===== config.mk =====
export PLATFORM = asap7
export DESIGN_NAME = reg_bus_arbiter_flat
export DESIGN_NICKNAME = d
export VERILOG_FILES = /design/src/rtl/reg_bus_arbiter_pkg.sv /design/src/rtl/reg_bus_arbiter_if.sv /design/src/rtl/reg_bus_arbiter_rr_pick.sv /design/src/rtl/reg_bus_arbiter.sv /design/src/flat_wrapper.sv
export SDC_FILE = /design/constraint.sdc
export NUM_CORES = 1
export LEC_CHECK = 0
export ABC_CLOCK_PERIOD_IN_PS = 435
export BUFFER_PORTS_ARGS = -buffer_cell BUFx2_ASAP7_75t_R
export CAP_MARGIN = 0
export CORE_UTILIZATION = 45
export CORNER = WC
export DETAILED_ROUTE_END_ITERATION = 6
export PLACE_DENSITY = 0.78
export SYNTH_ARGS = -nofsm -noshare
export SYNTH_HDL_FRONTEND = slang
export SYNTH_SLANG_ARGS = --single-unit

===== constraint.sdc =====
# times in ps, capacitances in fF
create_clock -name clk -period 435 [get_ports clk]
set_input_delay 43.5 -clock clk [delete_from_list [all_inputs] [get_ports clk]]
set_output_delay 43.5 -clock clk [all_outputs]
set_load 1 [all_outputs]

===== src/rtl/reg_bus_arbiter_pkg.sv =====
// Shared types and helpers for the register-bus arbiter.
//   arb_state_e            : arbiter FSM states
//   DEFAULT_TIMEOUT_CYCLES : default BUSY-cycle limit before a forced error
//   idx_width()            : width needed to index n requesters (at least 1 bit)
package reg_bus_arb_pkg;

  typedef enum logic [1:0] {
    IDLE = 2'd0,
    BUSY = 2'd1,
    RESP = 2'd2
  } arb_state_e;

  localparam int DEFAULT_TIMEOUT_CYCLES = 256;

  // A single requester still needs a 1-bit index so vectors stay legal.
  function automatic int idx_width(input int n);
    return (n <= 1) ? 1 : $clog2(n);
  endfunction

endpackage


===== src/rtl/reg_bus_arbiter_if.sv =====
// Register-map bus between the arbiter (master) and the register map (slave).
//   req/is_wr/addr/wr_data/wr_strobe : request side, driven by the master
//   ready/err/rd_data                : completion side, driven by the slave
interface reg_bus_if #(
  parameter int DATA_WIDTH = 32,
  parameter int ADDR_WIDTH = 32
);
  logic                    req;
  logic                    is_wr;
  logic [ADDR_WIDTH-1:0]   addr;
  logic [DATA_WIDTH-1:0]   wr_data;
  logic [DATA_WIDTH/8-1:0] wr_strobe;
  logic                    ready;
  logic                    err;
  logic [DATA_WIDTH-1:0]   rd_data;

  modport master (
    output req, is_wr, addr, wr_data, wr_strobe,
    input  ready, err, rd_data
  );

  modport slave (
    input  req, is_wr, addr, wr_data, wr_strobe,
    output ready, err, rd_data
  );
endinterface


===== src/rtl/reg_bus_arbiter_rr_pick.sv =====
// Combinational round-robin picker.
//   req         : request vector
//   ptr         : highest-priority index
//   grant_valid : any request present
//   grant_idx   : first set bit at or above ptr, wrapping to 0
module rr_pick #(
  parameter int NUM_MASTERS = 2,
  parameter int IDX_WIDTH   = 1
) (
  input  logic [NUM_MASTERS-1:0] req,
  input  logic [IDX_WIDTH-1:0]   ptr,
  output logic                   grant_valid,
  output logic [IDX_WIDTH-1:0]   grant_idx
);

  // Rotate so the pointer position lands at bit 0, then a plain
  // lowest-set-bit search gives the offset from the pointer.
  logic [2*NUM_MASTERS-1:0] req_dbl;
  logic [NUM_MASTERS-1:0]   req_rot;
  logic [IDX_WIDTH-1:0]     offset;
  logic [IDX_WIDTH:0]       sum;

  assign req_dbl = {req, req};
  assign req_rot = NUM_MASTERS'(req_dbl >> ptr);

  always_comb begin
    offset = '0;
    for (int k = NUM_MASTERS - 1; k >= 0; k--) begin
      if (req_rot[k]) offset = IDX_WIDTH'(k);
    end
  end

  assign sum         = {1'b0, ptr} + {1'b0, offset};
  assign grant_valid = |req;
  assign grant_idx   = (sum >= (IDX_WIDTH + 1)'(NUM_MASTERS))
                       ? IDX_WIDTH'(sum - (IDX_WIDTH + 1)'(NUM_MASTERS))
                       : IDX_WIDTH'(sum);

endmodule


===== src/rtl/reg_bus_arbiter.sv =====
// Round-robin arbiter sharing one register-map bus between NUM_MASTERS
// requesters, one outstanding transfer, with a response timeout.
//   clk, reset       : clock, asynchronous active-low reset
//   m_req/m_req_is_wr/m_addr/m_wr_data/m_wr_strobe : packed requester inputs
//   m_ready/m_err    : one-cycle completion pulse and error qualifier
//   m_rd_data        : read data shared by all requesters
//   bus              : register-map bus (master side)
module reg_bus_arbiter
  import reg_bus_arb_pkg::*;
#(
  parameter int NUM_MASTERS    = 2,
  parameter int DATA_WIDTH     = 32,
  parameter int ADDR_WIDTH     = 32,
  parameter int TIMEOUT_CYCLES = DEFAULT_TIMEOUT_CYCLES
) (
  input  logic                              clk,
  input  logic                              reset,
  input  logic [NUM_MASTERS-1:0]            m_req,
  input  logic [NUM_MASTERS-1:0]            m_req_is_wr,
  input  logic [NUM_MASTERS*ADDR_WIDTH-1:0] m_addr,
  input  logic [NUM_MASTERS*DATA_WIDTH-1:0] m_wr_data,
  input  logic [NUM_MASTERS*DATA_WIDTH/8-1:0] m_wr_strobe,
  output logic [NUM_MASTERS-1:0]            m_ready,
  output logic [NUM_MASTERS-1:0]            m_err,
  output logic [DATA_WIDTH-1:0]             m_rd_data,
  reg_bus_if.master                         bus
);

  localparam int SW = DATA_WIDTH / 8;
  localparam int IW = idx_width(NUM_MASTERS);
  localparam int CW = (TIMEOUT_CYCLES > 0) ? $clog2(TIMEOUT_CYCLES + 1) : 1;
  localparam logic [CW-1:0] CNT_LAST = (TIMEOUT_CYCLES > 0) ? CW'(TIMEOUT_CYCLES - 1) : '0;
  localparam logic [IW-1:0] LAST_IDX = IW'(NUM_MASTERS - 1);

  arb_state_e             state_q, state_d;
  logic [IW-1:0]          ptr_q, ptr_d;
  logic [IW-1:0]          grant_q, grant_d;
  logic [CW-1:0]          cnt_q, cnt_d;
  logic                   bus_req_q, bus_req_d;
  logic                   bus_is_wr_q, bus_is_wr_d;
  logic [ADDR_WIDTH-1:0]  bus_addr_q, bus_addr_d;
  logic [DATA_WIDTH-1:0]  bus_wr_data_q, bus_wr_data_d;
  logic [SW-1:0]          bus_wr_strobe_q, bus_wr_strobe_d;
  logic [NUM_MASTERS-1:0] m_ready_q, m_ready_d;
  logic [NUM_MASTERS-1:0] m_err_q, m_err_d;
  logic [DATA_WIDTH-1:0]  m_rd_data_q, m_rd_data_d;

  logic          pick_valid;
  logic [IW-1:0] pick_idx;
  logic          done;
  logic          expire;

  rr_pick #(
    .NUM_MASTERS (NUM_MASTERS),
    .IDX_WIDTH   (IW)
  ) u_pick (
    .req         (m_req),
    .ptr         (ptr_q),
    .grant_valid (pick_valid),
    .grant_idx   (pick_idx)
  );

  assign done   = bus.ready | bus.err;
  assign expire = (TIMEOUT_CYCLES > 0) && (cnt_q == CNT_LAST);

  // State register
  always_ff @(posedge clk or negedge reset) begin
    if (!reset) begin
      state_q         <= IDLE;
      ptr_q           <= '0;
      grant_q         <= '0;
      cnt_q           <= '0;
      bus_req_q       <= 1'b0;
      bus_is_wr_q     <= 1'b0;
      bus_addr_q      <= '0;
      bus_wr_data_q   <= '0;
      bus_wr_strobe_q <= '0;
      m_ready_q       <= '0;
      m_err_q         <= '0;
      m_rd_data_q     <= '0;
    end else begin
      state_q         <= state_d;
      ptr_q           <= ptr_d;
      grant_q         <= grant_d;
      cnt_q           <= cnt_d;
      bus_req_q       <= bus_req_d;
      bus_is_wr_q     <= bus_is_wr_d;
      bus_addr_q      <= bus_addr_d;
      bus_wr_data_q   <= bus_wr_data_d;
      bus_wr_strobe_q <= bus_wr_strobe_d;
      m_ready_q       <= m_ready_d;
      m_err_q         <= m_err_d;
      m_rd_data_q     <= m_rd_data_d;
    end
  end

  // Next-state logic
  always_comb begin
    state_d = state_q;
    case (state_q)
      IDLE:    if (pick_valid) state_d = BUSY;
      BUSY:    if (done || expire) state_d = RESP;
      RESP:    state_d = IDLE;
      default: state_d = IDLE;
    endcase
  end

  // Datapath / output next values
  always_comb begin
    ptr_d           = ptr_q;
    grant_d         = grant_q;
    cnt_d           = cnt_q;
    bus_req_d       = bus_req_q;
    bus_is_wr_d     = bus_is_wr_q;
    bus_addr_d      = bus_addr_q;
    bus_wr_data_d   = bus_wr_data_q;
    bus_wr_strobe_d = bus_wr_strobe_q;
    m_ready_d       = '0;
    m_err_d         = '0;
    m_rd_data_d     = m_rd_data_q;
    case (state_q)
      IDLE: begin
        if (pick_valid) begin
          grant_d         = pick_idx;
          bus_req_d       = 1'b1;
          bus_is_wr_d     = m_req_is_wr[pick_idx];
          bus_addr_d      = m_addr[pick_idx*ADDR_WIDTH +: ADDR_WIDTH];
          bus_wr_data_d   = m_wr_data[pick_idx*DATA_WIDTH +: DATA_WIDTH];
          bus_wr_strobe_d = m_wr_strobe[pick_idx*SW +: SW];
          cnt_d           = '0;
        end
      end
      BUSY: begin
        // A real completion takes precedence over an expiring timeout.
        if (done) begin
          bus_req_d          = 1'b0;
          m_ready_d[grant_q] = 1'b1;
          m_err_d[grant_q]   = bus.err;
          m_rd_data_d        = bus.rd_data;
        end else if (expire) begin
          bus_req_d          = 1'b0;
          m_ready_d[grant_q] = 1'b1;
          m_err_d[grant_q]   = 1'b1;
          m_rd_data_d        = '0;
        end else if (cnt_q != '1) begin
          cnt_d = cnt_q + 1'b1;
        end
      end
      RESP: begin
        ptr_d = (grant_q == LAST_IDX) ? '0 : grant_q + 1'b1;
      end
      default: ;
    endcase
  end

  assign bus.req       = bus_req_q;
  assign bus.is_wr     = bus_is_wr_q;
  assign bus.addr      = bus_addr_q;
  assign bus.wr_data   = bus_wr_data_q;
  assign bus.wr_strobe = bus_wr_strobe_q;
  assign m_ready       = m_ready_q;
  assign m_err         = m_err_q;
  assign m_rd_data     = m_rd_data_q;

endmodule

===== src/flat_wrapper.sv =====
// flat-port wrapper written by rule: the top's interface ports become plain ports
module reg_bus_arbiter_flat import reg_bus_arb_pkg::*;
#(
  parameter int NUM_MASTERS    = 2,
  parameter int DATA_WIDTH     = 32,
  parameter int ADDR_WIDTH     = 32,
  parameter int TIMEOUT_CYCLES = DEFAULT_TIMEOUT_CYCLES
)
  (clk, reset, m_req, m_req_is_wr, m_addr, m_wr_data, m_wr_strobe, m_ready, m_err, m_rd_data, bus_req, bus_is_wr, bus_addr, bus_wr_data, bus_wr_strobe, bus_ready, bus_err, bus_rd_data);
  reg_bus_if #(.DATA_WIDTH(DATA_WIDTH), .ADDR_WIDTH(ADDR_WIDTH)) bus_i ();
  input  logic clk;
  input  logic reset;
  input  logic [NUM_MASTERS-1:0] m_req;
  input  logic [NUM_MASTERS-1:0] m_req_is_wr;
  input  logic [NUM_MASTERS*ADDR_WIDTH-1:0] m_addr;
  input  logic [NUM_MASTERS*DATA_WIDTH-1:0] m_wr_data;
  input  logic [NUM_MASTERS*DATA_WIDTH/8-1:0] m_wr_strobe;
  output logic [NUM_MASTERS-1:0] m_ready;
  output logic [NUM_MASTERS-1:0] m_err;
  output logic [DATA_WIDTH-1:0] m_rd_data;
  output wire logic [$bits(bus_i.req)-1:0] bus_req;
  output wire logic [$bits(bus_i.is_wr)-1:0] bus_is_wr;
  output wire logic [$bits(bus_i.addr)-1:0] bus_addr;
  output wire logic [$bits(bus_i.wr_data)-1:0] bus_wr_data;
  output wire logic [$bits(bus_i.wr_strobe)-1:0] bus_wr_strobe;
  input wire logic [$bits(bus_i.ready)-1:0] bus_ready;
  input wire logic [$bits(bus_i.err)-1:0] bus_err;
  input wire logic [$bits(bus_i.rd_data)-1:0] bus_rd_data;
  assign bus_req = bus_i.req;
  assign bus_is_wr = bus_i.is_wr;
  assign bus_addr = bus_i.addr;
  assign bus_wr_data = bus_i.wr_data;
  assign bus_wr_strobe = bus_i.wr_strobe;
  assign bus_i.ready = bus_ready;
  assign bus_i.err = bus_err;
  assign bus_i.rd_data = bus_rd_data;
  reg_bus_arbiter #(.NUM_MASTERS(NUM_MASTERS), .DATA_WIDTH(DATA_WIDTH), .ADDR_WIDTH(ADDR_WIDTH), .TIMEOUT_CYCLES(TIMEOUT_CYCLES)) u_core (.clk(clk), .reset(reset), .m_req(m_req), .m_req_is_wr(m_req_is_wr), .m_addr(m_addr), .m_wr_data(m_wr_data), .m_wr_strobe(m_wr_strobe), .m_ready(m_ready), .m_err(m_err), .m_rd_data(m_rd_data), .bus(bus_i));
endmodule

==> flow_summary.json, run 1 <==
{
  "ant_nets": 0,
  "worstPathArrival_ps": 521,
  "grt_pass1_vias": 8687,
  "die-area_sq_um": 286,
  "yosysTopAreaCell": "DFFASRHQNx1",
  "cap_violations": 0,
  "period_needed_ps": 412,
  "grt_use_total_pct": 11.1,
  "grt_max_degree": 55,
  "numPortBuffers": 281,
  "die_y_microns": 16.9,
  "fmax_ghz": 2.43,
  "clock_latency_ps": 123,
  "cts.sinks": 119,
  "design.portCount": 282,
  "cts_tree": "done",
  "row_count": 54,
  "maxSlewViolCount": 0,
  "clk_pin_slew_worst_paths_ps": 22,
  "async_flop_share_pct": 100,
  "tightest_slew_ps": 134,
  "instances_no_fill": 1400,
  "grt_pass1_wl_mm": 4.11,
  "die_x_microns": 16.9,
  "first_iter_violations": 159,
  "synthTopCellsByArea": "DFFASRHQNx1, OA31x2, AND2x2",
  "grt_overflow_total": 0,
  "h-tree-depth": 4,
  "synthToLayoutAreaGrowth_pct": 48.0,
  "synth-main-ff-cell": "DFFASRHQNx1",
  "clockBufferDepth": 2,
  "syn_area_per_cell_sq_um": 0.145,
  "crit_fanout": 13,
  "vias_per_cell": 6.10,
  "start_kind": "flip-flop",
  "fin_setup_tns_ps": 0,
  "dp_hpwl_mm": 1.80,
  "drt-total-wl_mm": 2.60,
  "synth_cells": 691,
  "status": "complete, no violations",
  "cts_root_buf": "BUFx4",
  "synthDistinctLibCells": 28,
  "clock_skew_ps": 8.72,
  "initial_core_util_pct": 46.2,
  "endpoint_kind": "flip-flop",
  "fin_crit_sh_pct": 94.6,
  "first_pass_iters": 4,
  "wl_per_cell_microns": 1.86,
  "vdd_drop_max_uv": 4010,
  "power.density_nw_per_um2": 11200,
  "slew_headroom_pct": 58.2,
  "synth_seq_cells": 119,
  "drc": 0,
  "required_ps": 544,
  "gp_congestion": 0.554,
  "nets": 1455,
  "core_area_sq_um": 217,
  "diodes": 0,
  "worstSetupPathType": "flip-flop to flip-flop",
  "dpl.cell_count": 1154,
  "netlist_area_sq_um": 100,
  "grt_setup_unrepaired": "false",
  "yosysSeqAreaShare_pct": 45.1,
  "synth_top_area_share_pct": 45.1,
  "hold_class": "input port to flip-flop",
  "drive_above_1_share_pct": 60.8,
  "ys_warn_count": 1,
  "vias": 8545,
  "hold_viol_final": 0,
  "p_leak_nw": 1430,
  "cts_buffers": 17,
  "setup_viol": 0
}
[final timing paths]
check	startpoint	end	slack [ps]	depth (start not counted)
min in group asynchronous	reset	u_core.bus.addr[16]	25	5
max in group asynchronous	reset	u_core.bus.wr_data[11]	334	5
worst max-delay path	u_core.cnt_q[6]	u_core.m_rd_data[29]	23	5
worst min register to register	u_core.m_rd_data[26]	u_core.m_rd_data[26]	100	2
worst min-delay path	m_req[1]	u_core.state_q[0]	4	3
worst max register to register	u_core.cnt_q[6]	u_core.m_rd_data[29]	23	5
[layout make-up]
cell class	count	area (sq um)
sequential	119	45.1
tie	119	5.21
tap	108	3.15
clock inverter	12	2.33
inverter	124	5.44
fill	1028	68.4
timing repair buffer	524	39.4
clock buffer	20	3.92
multi-input combinational	374	43.5
[timing repair]
item,in CTS,in global routing
hold buffers,209,4
setup buffers,0,1
endpoints found under the hold margin,158,12
endpoints found under the setup margin,0,7
[per-stage QoR]
stage	util [%]	area, sq um	worst slack (ps)	power (mW)	hold WS (ps)
2_1_floorplan	-	105	34.1	1.08	15.3
6_report	68.4	148	23.5	1.66	3.91
3_3_place_gp	58.3	126	40.7	1.23	79.8
3_5_place_dp	58.3	126	35.5	1.24	81.0
4_1_cts	68.2	148	9.92	1.65	0.497
5_1_grt	68.4	148	13.9	1.72	0.127
[kinds of logic (layout without fill, tap and decap cells)]
kind of cell,count (synthesis),count (layout),share of synthesized area (%)
other cells,1,119,0.0437
buf+inv,197,680,11.4
simple gates,246,246,21.8
fa+ha+maj,2,2,0.262
flops,119,119,45.1
compound gates,126,126,21.5
[report_power, final]
group / switching, mW / internal (mW) / total (mW)
Clock: 0.123 / 0.161 / 0.284
Combinational: 0.373 / 0.493 / 0.867
Sequential: 0.0700 / 0.434 / 0.504
[cell usage after synthesis (3+ instances only)]
cell and number:
AND2x2 146, INVx1 123, DFFASRHQNx1 119, NAND2x1 70, OA31x2 69, BUFx2 43, AO32x1 35, BUFx3 27
AO21x1 9, AND3x1 8, OR3x1 8, OA211x2 6, NOR2x1 4, BUFx6f 3, OA21x2 3
[flip-flops by register name, indices dropped and copies added, names as in the netlist]
signal / flops
u_core.cnt_q: 9
u_core.bus.wr_strobe: 4
u_core.bus.is_wr: 1
u_core.m_rd_data: 32
u_core.m_err: 2
u_core.m_ready: 2
u_core.ptr_q: 1
u_core.bus.wr_data: 32
u_core.bus.addr: 32
u_core.grant_q: 1
u_core.state_q: 2
u_core.bus.req: 1
[worst max-delay path: stages (launching register included)]
cell and delay (ps):
DFFASRHQNx1 106, OR5x1 102, NOR2x2 34, AOI21x1 53, BUFx6f 51, AO32x1 50
[cells in the final DEF (no fill, tap or decap), types with 4 or more instances in the layout]
cell type,instances
AND2x2,146
AND3x1,8
AO21x1,9
AO32x1,35
BUFx10,17
BUFx2,504
BUFx6f,13
CKINVDCx5p33,4
DFFASRHQNx1,119
INVx1,123
NAND2x1,70
NOR2x1,4
OA211x2,6
OA31x2,69
OR3x1,8
TIEHIx1,119
[per-layer routing]
| layer | global-route usage, % | wire length, microns |
|---|---|---|
| M3 | 23.0 | 1250 |
| M5 | 4.69 | 184 |
| M2 | 22.5 | 822 |
| M6 | 0 | 0 |
| M4 | 4.24 | 340 |
| M7 | 0 | 0 |
(Power assumes the default switching activity.)
==> run 2: changes to the inputs <==
--- a/config.mk
+++ b/config.mk
@@ -6,7 +6,7 @@
 export NUM_CORES = 1
 export LEC_CHECK = 0
 export ABC_CLOCK_PERIOD_IN_PS = 435
-export BUFFER_PORTS_ARGS = -buffer_cell BUFx2_ASAP7_75t_R
+export BUFFER_PORTS_ARGS = -buffer_cell BUFx4_ASAP7_75t_R
 export CAP_MARGIN = 0
 export CORE_UTILIZATION = 45
 export CORNER = WC
==> flow_summary.json, run 2 (synthesized netlist as in run 1, its figures left out) <==
{
  "mostFrequentLayoutCell": "BUFx4",
  "row_count": 54,
  "post-cts-setup-buffers": 0,
  "wl_per_cell_microns": 1.92,
  "cap_violations": 0,
  "fmax_ghz": 2.39,
  "design.portCount": 282,
  "clk_pin_slew_worst_paths_ps": 24,
  "clock_skew_ps": 10.2,
  "drt-total-wl_mm": 2.67,
  "period_needed_ps": 419,
  "slew_headroom_pct": 55.3,
  "nets": 1446,
  "final_cell_mix": "BUFx4, BUFx2, AND2x2",
  "setup_ws_ps": 16.0,
  "die-area_sq_um": 286,
  "grt_pass1_wl_mm": 4.23,
  "grt_overflow_total": 0,
  "fin_crit_sh_pct": 96.3,
  "synthToLayoutAreaGrowth_pct": 55.0,
  "crit_fanout": 28,
  "cts_buffers": 17,
  "ant_nets": 0,
  "cts.sinks": 119,
  "first_iter_violations": 181,
  "tightest_slew_ps": 143,
  "power.density_nw_per_um2": 11100,
  "p_leak_nw": 1620,
  "hold_viol_final": 0,
  "clock_latency_ps": 123,
  "cts_root_buf": "BUFx4",
  "fill_cells": 959,
  "core_area_sq_um": 217,
  "status": "complete, no violations",
  "vias": 8522,
  "initial_core_util_pct": 46.2,
  "drc": 0,
  "worstSetupPathType": "flip-flop to flip-flop",
  "cts_tree": "done",
  "grt_setup_unrepaired": "false",
  "cpPeakStageDelay_ps": 108,
  "maxSlewViolCount": 0,
  "post-place-ws_ps": 29.9,
  "crit_chain": "OR5x1 > NOR2x2 > AOI21x1 > BUFx6f > AO32x1",
  "worstPathArrival_ps": 528,
  "grt_pass1_vias": 8509,
  "gp_congestion": 0.559,
  "setup_viol": 0,
  "die_y_microns": 16.9,
  "p_total_mw": 1.72,
  "diodes": 0,
  "drive_above_1_share_pct": 60.6,
  "clockBufferDepth": 2,
  "cp_slowest_cell": "DFFASRHQNx1",
  "place_area_sq_um": 134,
  "hold_class": "input port to flip-flop",
  "first_pass_iters": 4,
  "dp_hpwl_mm": 1.82,
  "start_kind": "flip-flop",
  "h-tree-depth": 4,
  "grt_max_degree": 52,
  "grt_use_total_pct": 11.5,
  "final_area_sq_um": 155,
  "numPortBuffers": 281,
  "fin_setup_tns_ps": 0,
  "required_ps": 544,
  "vias_per_cell": 6.13,
  "vdd_drop_max_uv": 3960,
  "die_x_microns": 16.9,
  "endpoint_kind": "flip-flop"
}
-- run 2: changes by cell type in the layout (fill, tap and decap cells not counted) --
| cell | previous run | this run |
|---|---|---|
| CKINVDCx6p67 | 1 | 2 |
| INVx6 | 2 | 1 |
| BUFx2 | 504 | 214 |
| BUFx10 | 17 | 16 |
| CKINVDCx5p33 | 4 | 2 |
| BUFx6f | 13 | 11 |
| BUFx8 | 3 | 2 |
| INVx5 | 3 | 4 |
| BUFx4 | 1 | 281 |
| INVx3 | 1 | 3 |
| INVx4 | 1 | 2 |
| BUFx3 | 3 | 6 |
-- run 2: metrics by stage --
step                      util [%]  std cells  hold slack [ps]
final                         71.6       1391             7.45
after global routing          71.6       1391             2.70
after CTS                     71.6       1391             4.56
after detailed placement      61.9       1151             78.9
after global placement        61.9       1151             78.3
after floorplan                  -        809             15.3
-- run 2: report_power, final --
part / total [mW] / internal [mW] / switching (mW)
registers: 0.503 / 0.434 / 0.0692
logic: 0.947 / 0.571 / 0.374
clock network: 0.273 / 0.149 / 0.125
total: 1.72 / 1.15 / 0.568
-- run 2: area by class of cell --
type	count	area, sq um	share of cell area [%]
Timing Repair Buffer	515	46.8	30.2
Tie cell	119	5.21	3.36
Tap cell	108	3.15	2.03
Inverter	124	5.44	3.51
Sequential cell	119	45.1	29.1
Multi-Input combinational cell	374	43.5	28.1
Clock buffer	18	3.54	2.28
Clock inverter	14	2.26	1.46
-- run 2: path summary, 6_finish.rpt --
check | startpoint | endpoint | slack, ps | cells after the start
max | u_core.cnt_q[6] | u_core.m_rd_data[2] | 16 | 5
min | m_req[1] | u_core.grant_q | 7 | 4
max reg2reg | u_core.cnt_q[6] | u_core.m_rd_data[2] | 16 | 5
min reg2reg | u_core.m_rd_data[22] | u_core.m_rd_data[22] | 100 | 2
max in group asynchronous | reset | u_core.bus.addr[20] | 331 | 5
min in group asynchronous | reset | u_core.m_rd_data[19] | 22 | 5
-- run 2: timing repair --
item | in CTS | in global routing
endpoints found under the hold margin | 154 | 0
setup endpoints to repair | 0 | 0
hold buffers | 208 | 0
-- run 2: routing by layer --
layer / wire [microns] / vias to the layer above / part of all wire [%] / GRT usage (%)
M3: 1280 / 689 / 48 / 23.2
M4: 353 / 187 / 13 / 4.44
M7: 0 / - / 0 / 0
M1: - / 3231 / - / -
M5: 190 / 0 / 7.1 / 5.06
M2: 843 / 4415 / 32 / 24.1
M6: 0 / 0 / 0 / 0
-- run 2: critical path, delay by kind of cell (launching register included) --
family	cells	cell delay (ps)
AOI/OAI and AO/OA	2	103
buffers and inverters	1	56
DFF	1	108
and+or+nand+nor	2	135
==> run 3: changes to the inputs <==
--- a/config.mk
+++ b/config.mk
@@ -11,6 +11,7 @@
 export CORE_UTILIZATION = 45
 export CORNER = WC
 export DETAILED_ROUTE_END_ITERATION = 6
+export GPL_TIMING_DRIVEN = 0
 export PLACE_DENSITY = 0.78
 export SYNTH_ARGS = -nofsm -noshare
 export SYNTH_HDL_FRONTEND = slang
==> flow_summary.json, run 3 (synthesized netlist as in run 1, its figures left out) <==
{
  "status": "complete, no violations",
  "diodes": 0,
  "p_leak_nw": 1670,
  "clock_skew_ps": 7.21,
  "whs_ps": 4.56,
  "row_count": 54,
  "first_iter_violations": 139,
  "drc": 0,
  "fin_crit_sh_pct": 98.2,
  "gp_congestion": 0.543,
  "period_needed_ps": 427,
  "instances_no_fill": 1413,
  "utilization_pct": 72.4,
  "wl_m2_microns": 858,
  "m4WireLength_microns": 348,
  "holdPathStages": 4,
  "worstPathArrival_ps": 515,
  "vias": 8557,
  "drive_above_1_share_pct": 61.2,
  "h-tree-depth": 4,
  "wl_m3_mm": 1.29,
  "endpoint_kind": "flip-flop",
  "cpPeakStageDelay_ps": 84,
  "start_kind": "flip-flop",
  "grt_setup_unrepaired": "true",
  "first_pass_iters": 4,
  "die_x_microns": 16.9,
  "required_ps": 523,
  "clock_latency_ps": 122,
  "fmax_ghz": 2.34,
  "setup_viol": 0,
  "rrSetupSlack_ps": 8,
  "initial_core_util_pct": 46.2,
  "crit_chain": "BUFx2 > AND2x2 > OAI21x1 > BUFx6f > BUFx2 > OA31x2",
  "r2r-end": "u_core.bus.wr_data[31]",
  "cap_violations": 0,
  "nets": 1468,
  "p_total_mw": 1.71,
  "vdd_drop_max_uv": 4140,
  "hold_viol_final": 0,
  "worstSetupPathType": "flip-flop to flip-flop",
  "drt-total-wl_mm": 2.67,
  "vias_per_cell": 6.06,
  "grt_pass1_vias": 8482,
  "grt_max_degree": 46,
  "die-area_sq_um": 286,
  "fin_setup_tns_ps": 0,
  "clk_pin_slew_worst_paths_ps": 22,
  "crit_top_cell": "BUFx2",
  "wl_per_cell_microns": 1.89,
  "worstHoldStart": "m_req[1]",
  "cts_tree": "done",
  "cp_slowest_cell": "DFFASRHQNx1",
  "r2r-start": "u_core.state_q[1]",
  "die_y_microns": 16.9,
  "fill_cells": 989,
  "grt_overflow_total": 0,
  "top_layer": "M5",
  "hold_path_end": "u_core.grant_q",
  "design.portCount": 282,
  "final_cell_mix": "BUFx4, BUFx2, AND2x2",
  "critPathBufInv": 3,
  "tightest_slew_ps": 126,
  "cts_buffers": 17,
  "dp_hpwl_mm": 1.94,
  "hold_class": "input port to flip-flop",
  "grt_use_total_pct": 11.5,
  "mostFrequentLayoutCell": "BUFx4",
  "synthToLayoutAreaGrowth_pct": 56.7,
  "dpl.cell_count": 1200,
  "crit_fanout": 10,
  "cts.sinks": 119,
  "r2r_cells": 6,
  "maxSlewViolCount": 0,
  "numPortBuffers": 281,
  "grt_pass1_wl_mm": 4.19,
  "power.density_nw_per_um2": 10900,
  "slew_headroom_pct": 60.7,
  "cts_root_buf": "BUFx4",
  "crit_family": "buffers and inverters",
  "core_area_sq_um": 217,
  "clockBufferDepth": 2,
  "ant_nets": 0
}
run 3: changes by cell type in the layout (fill, tap and decap cells not counted), moves of 3 or more:
cell | before | now
BUFx10 | 16 | 19
BUFx2 | 214 | 218
BUFx3 | 6 | 30
INVx3 | 3 | 0
BUFx6f | 11 | 6
run 3: layer usage:
metal	track usage (%)	up-vias
M5	4.60	0
M6	0	0
M4	4.39	184
M3	23.5	680
M1	-	3275
M7	0	-
M2	23.8	4418
run 3: how the worst max path moves through the flow:
| stage | startpoint | endpoint | slack (ps) | cells after the start |
|---|---|---|---|---|
| 2_1_floorplan | u_core.cnt_q[5] | u_core.m_rd_data[16] | 34 | 6 |
| 3_3_place_gp | u_core.state_q[1] | u_core.bus.wr_data[27] | -14 | 6 |
| 3_5_place_dp | u_core.state_q[1] | u_core.bus.addr[2] | -16 | 6 |
| 4_1_cts | u_core.state_q[1] | u_core.bus.addr[1] | 7 | 6 |
| 5_1_grt | u_core.state_q[1] | u_core.bus.wr_data[31] | -5 | 6 |
| 6_report | u_core.state_q[1] | u_core.bus.wr_data[31] | 8 | 6 |
run 3: cell type report:
cell class	count	area, sq um	share of cell area, %
flip-flops and latches	119	45.1	28.8
multi-input cells	374	43.5	27.8
repair buffers	464	42.8	27.3
plain buffers	73	6.04	3.85
inverters	124	5.44	3.47
tie cells	119	5.21	3.32
clock buffers	22	4.33	2.76
well taps	108	3.15	2.01
clock inverters	10	1.21	0.772
run 3: worst min-delay path: stages:
cell and delay (ps):
BUFx4 32, OA21x2 38, NAND2x1 14, OA21x2 23
run 3: where the power goes:
part | total [mW] | switching (mW) | internal (mW)
Combinational | 0.916 | 0.365 | 0.550
Clock | 0.289 | 0.117 | 0.172
Sequential | 0.507 | 0.0727 | 0.434
run 3: what timing repair did:
item                       4_1_cts  5_1_grt
pin swaps                        1        1
hold endpoints to repair       141        0
hold buffers                   176        0
setup buffers                    3        2
setup endpoints to repair       97       84
run 3: stage by stage:
stage / setup WS [ps] / cell area [sq um]
floorplan: 34.1 / 105
global placement: -14.5 / 137
detailed placement: -16.4 / 138
CTS: 6.77 / 157
global route: -5.38 / 157
finish: 8.04 / 157
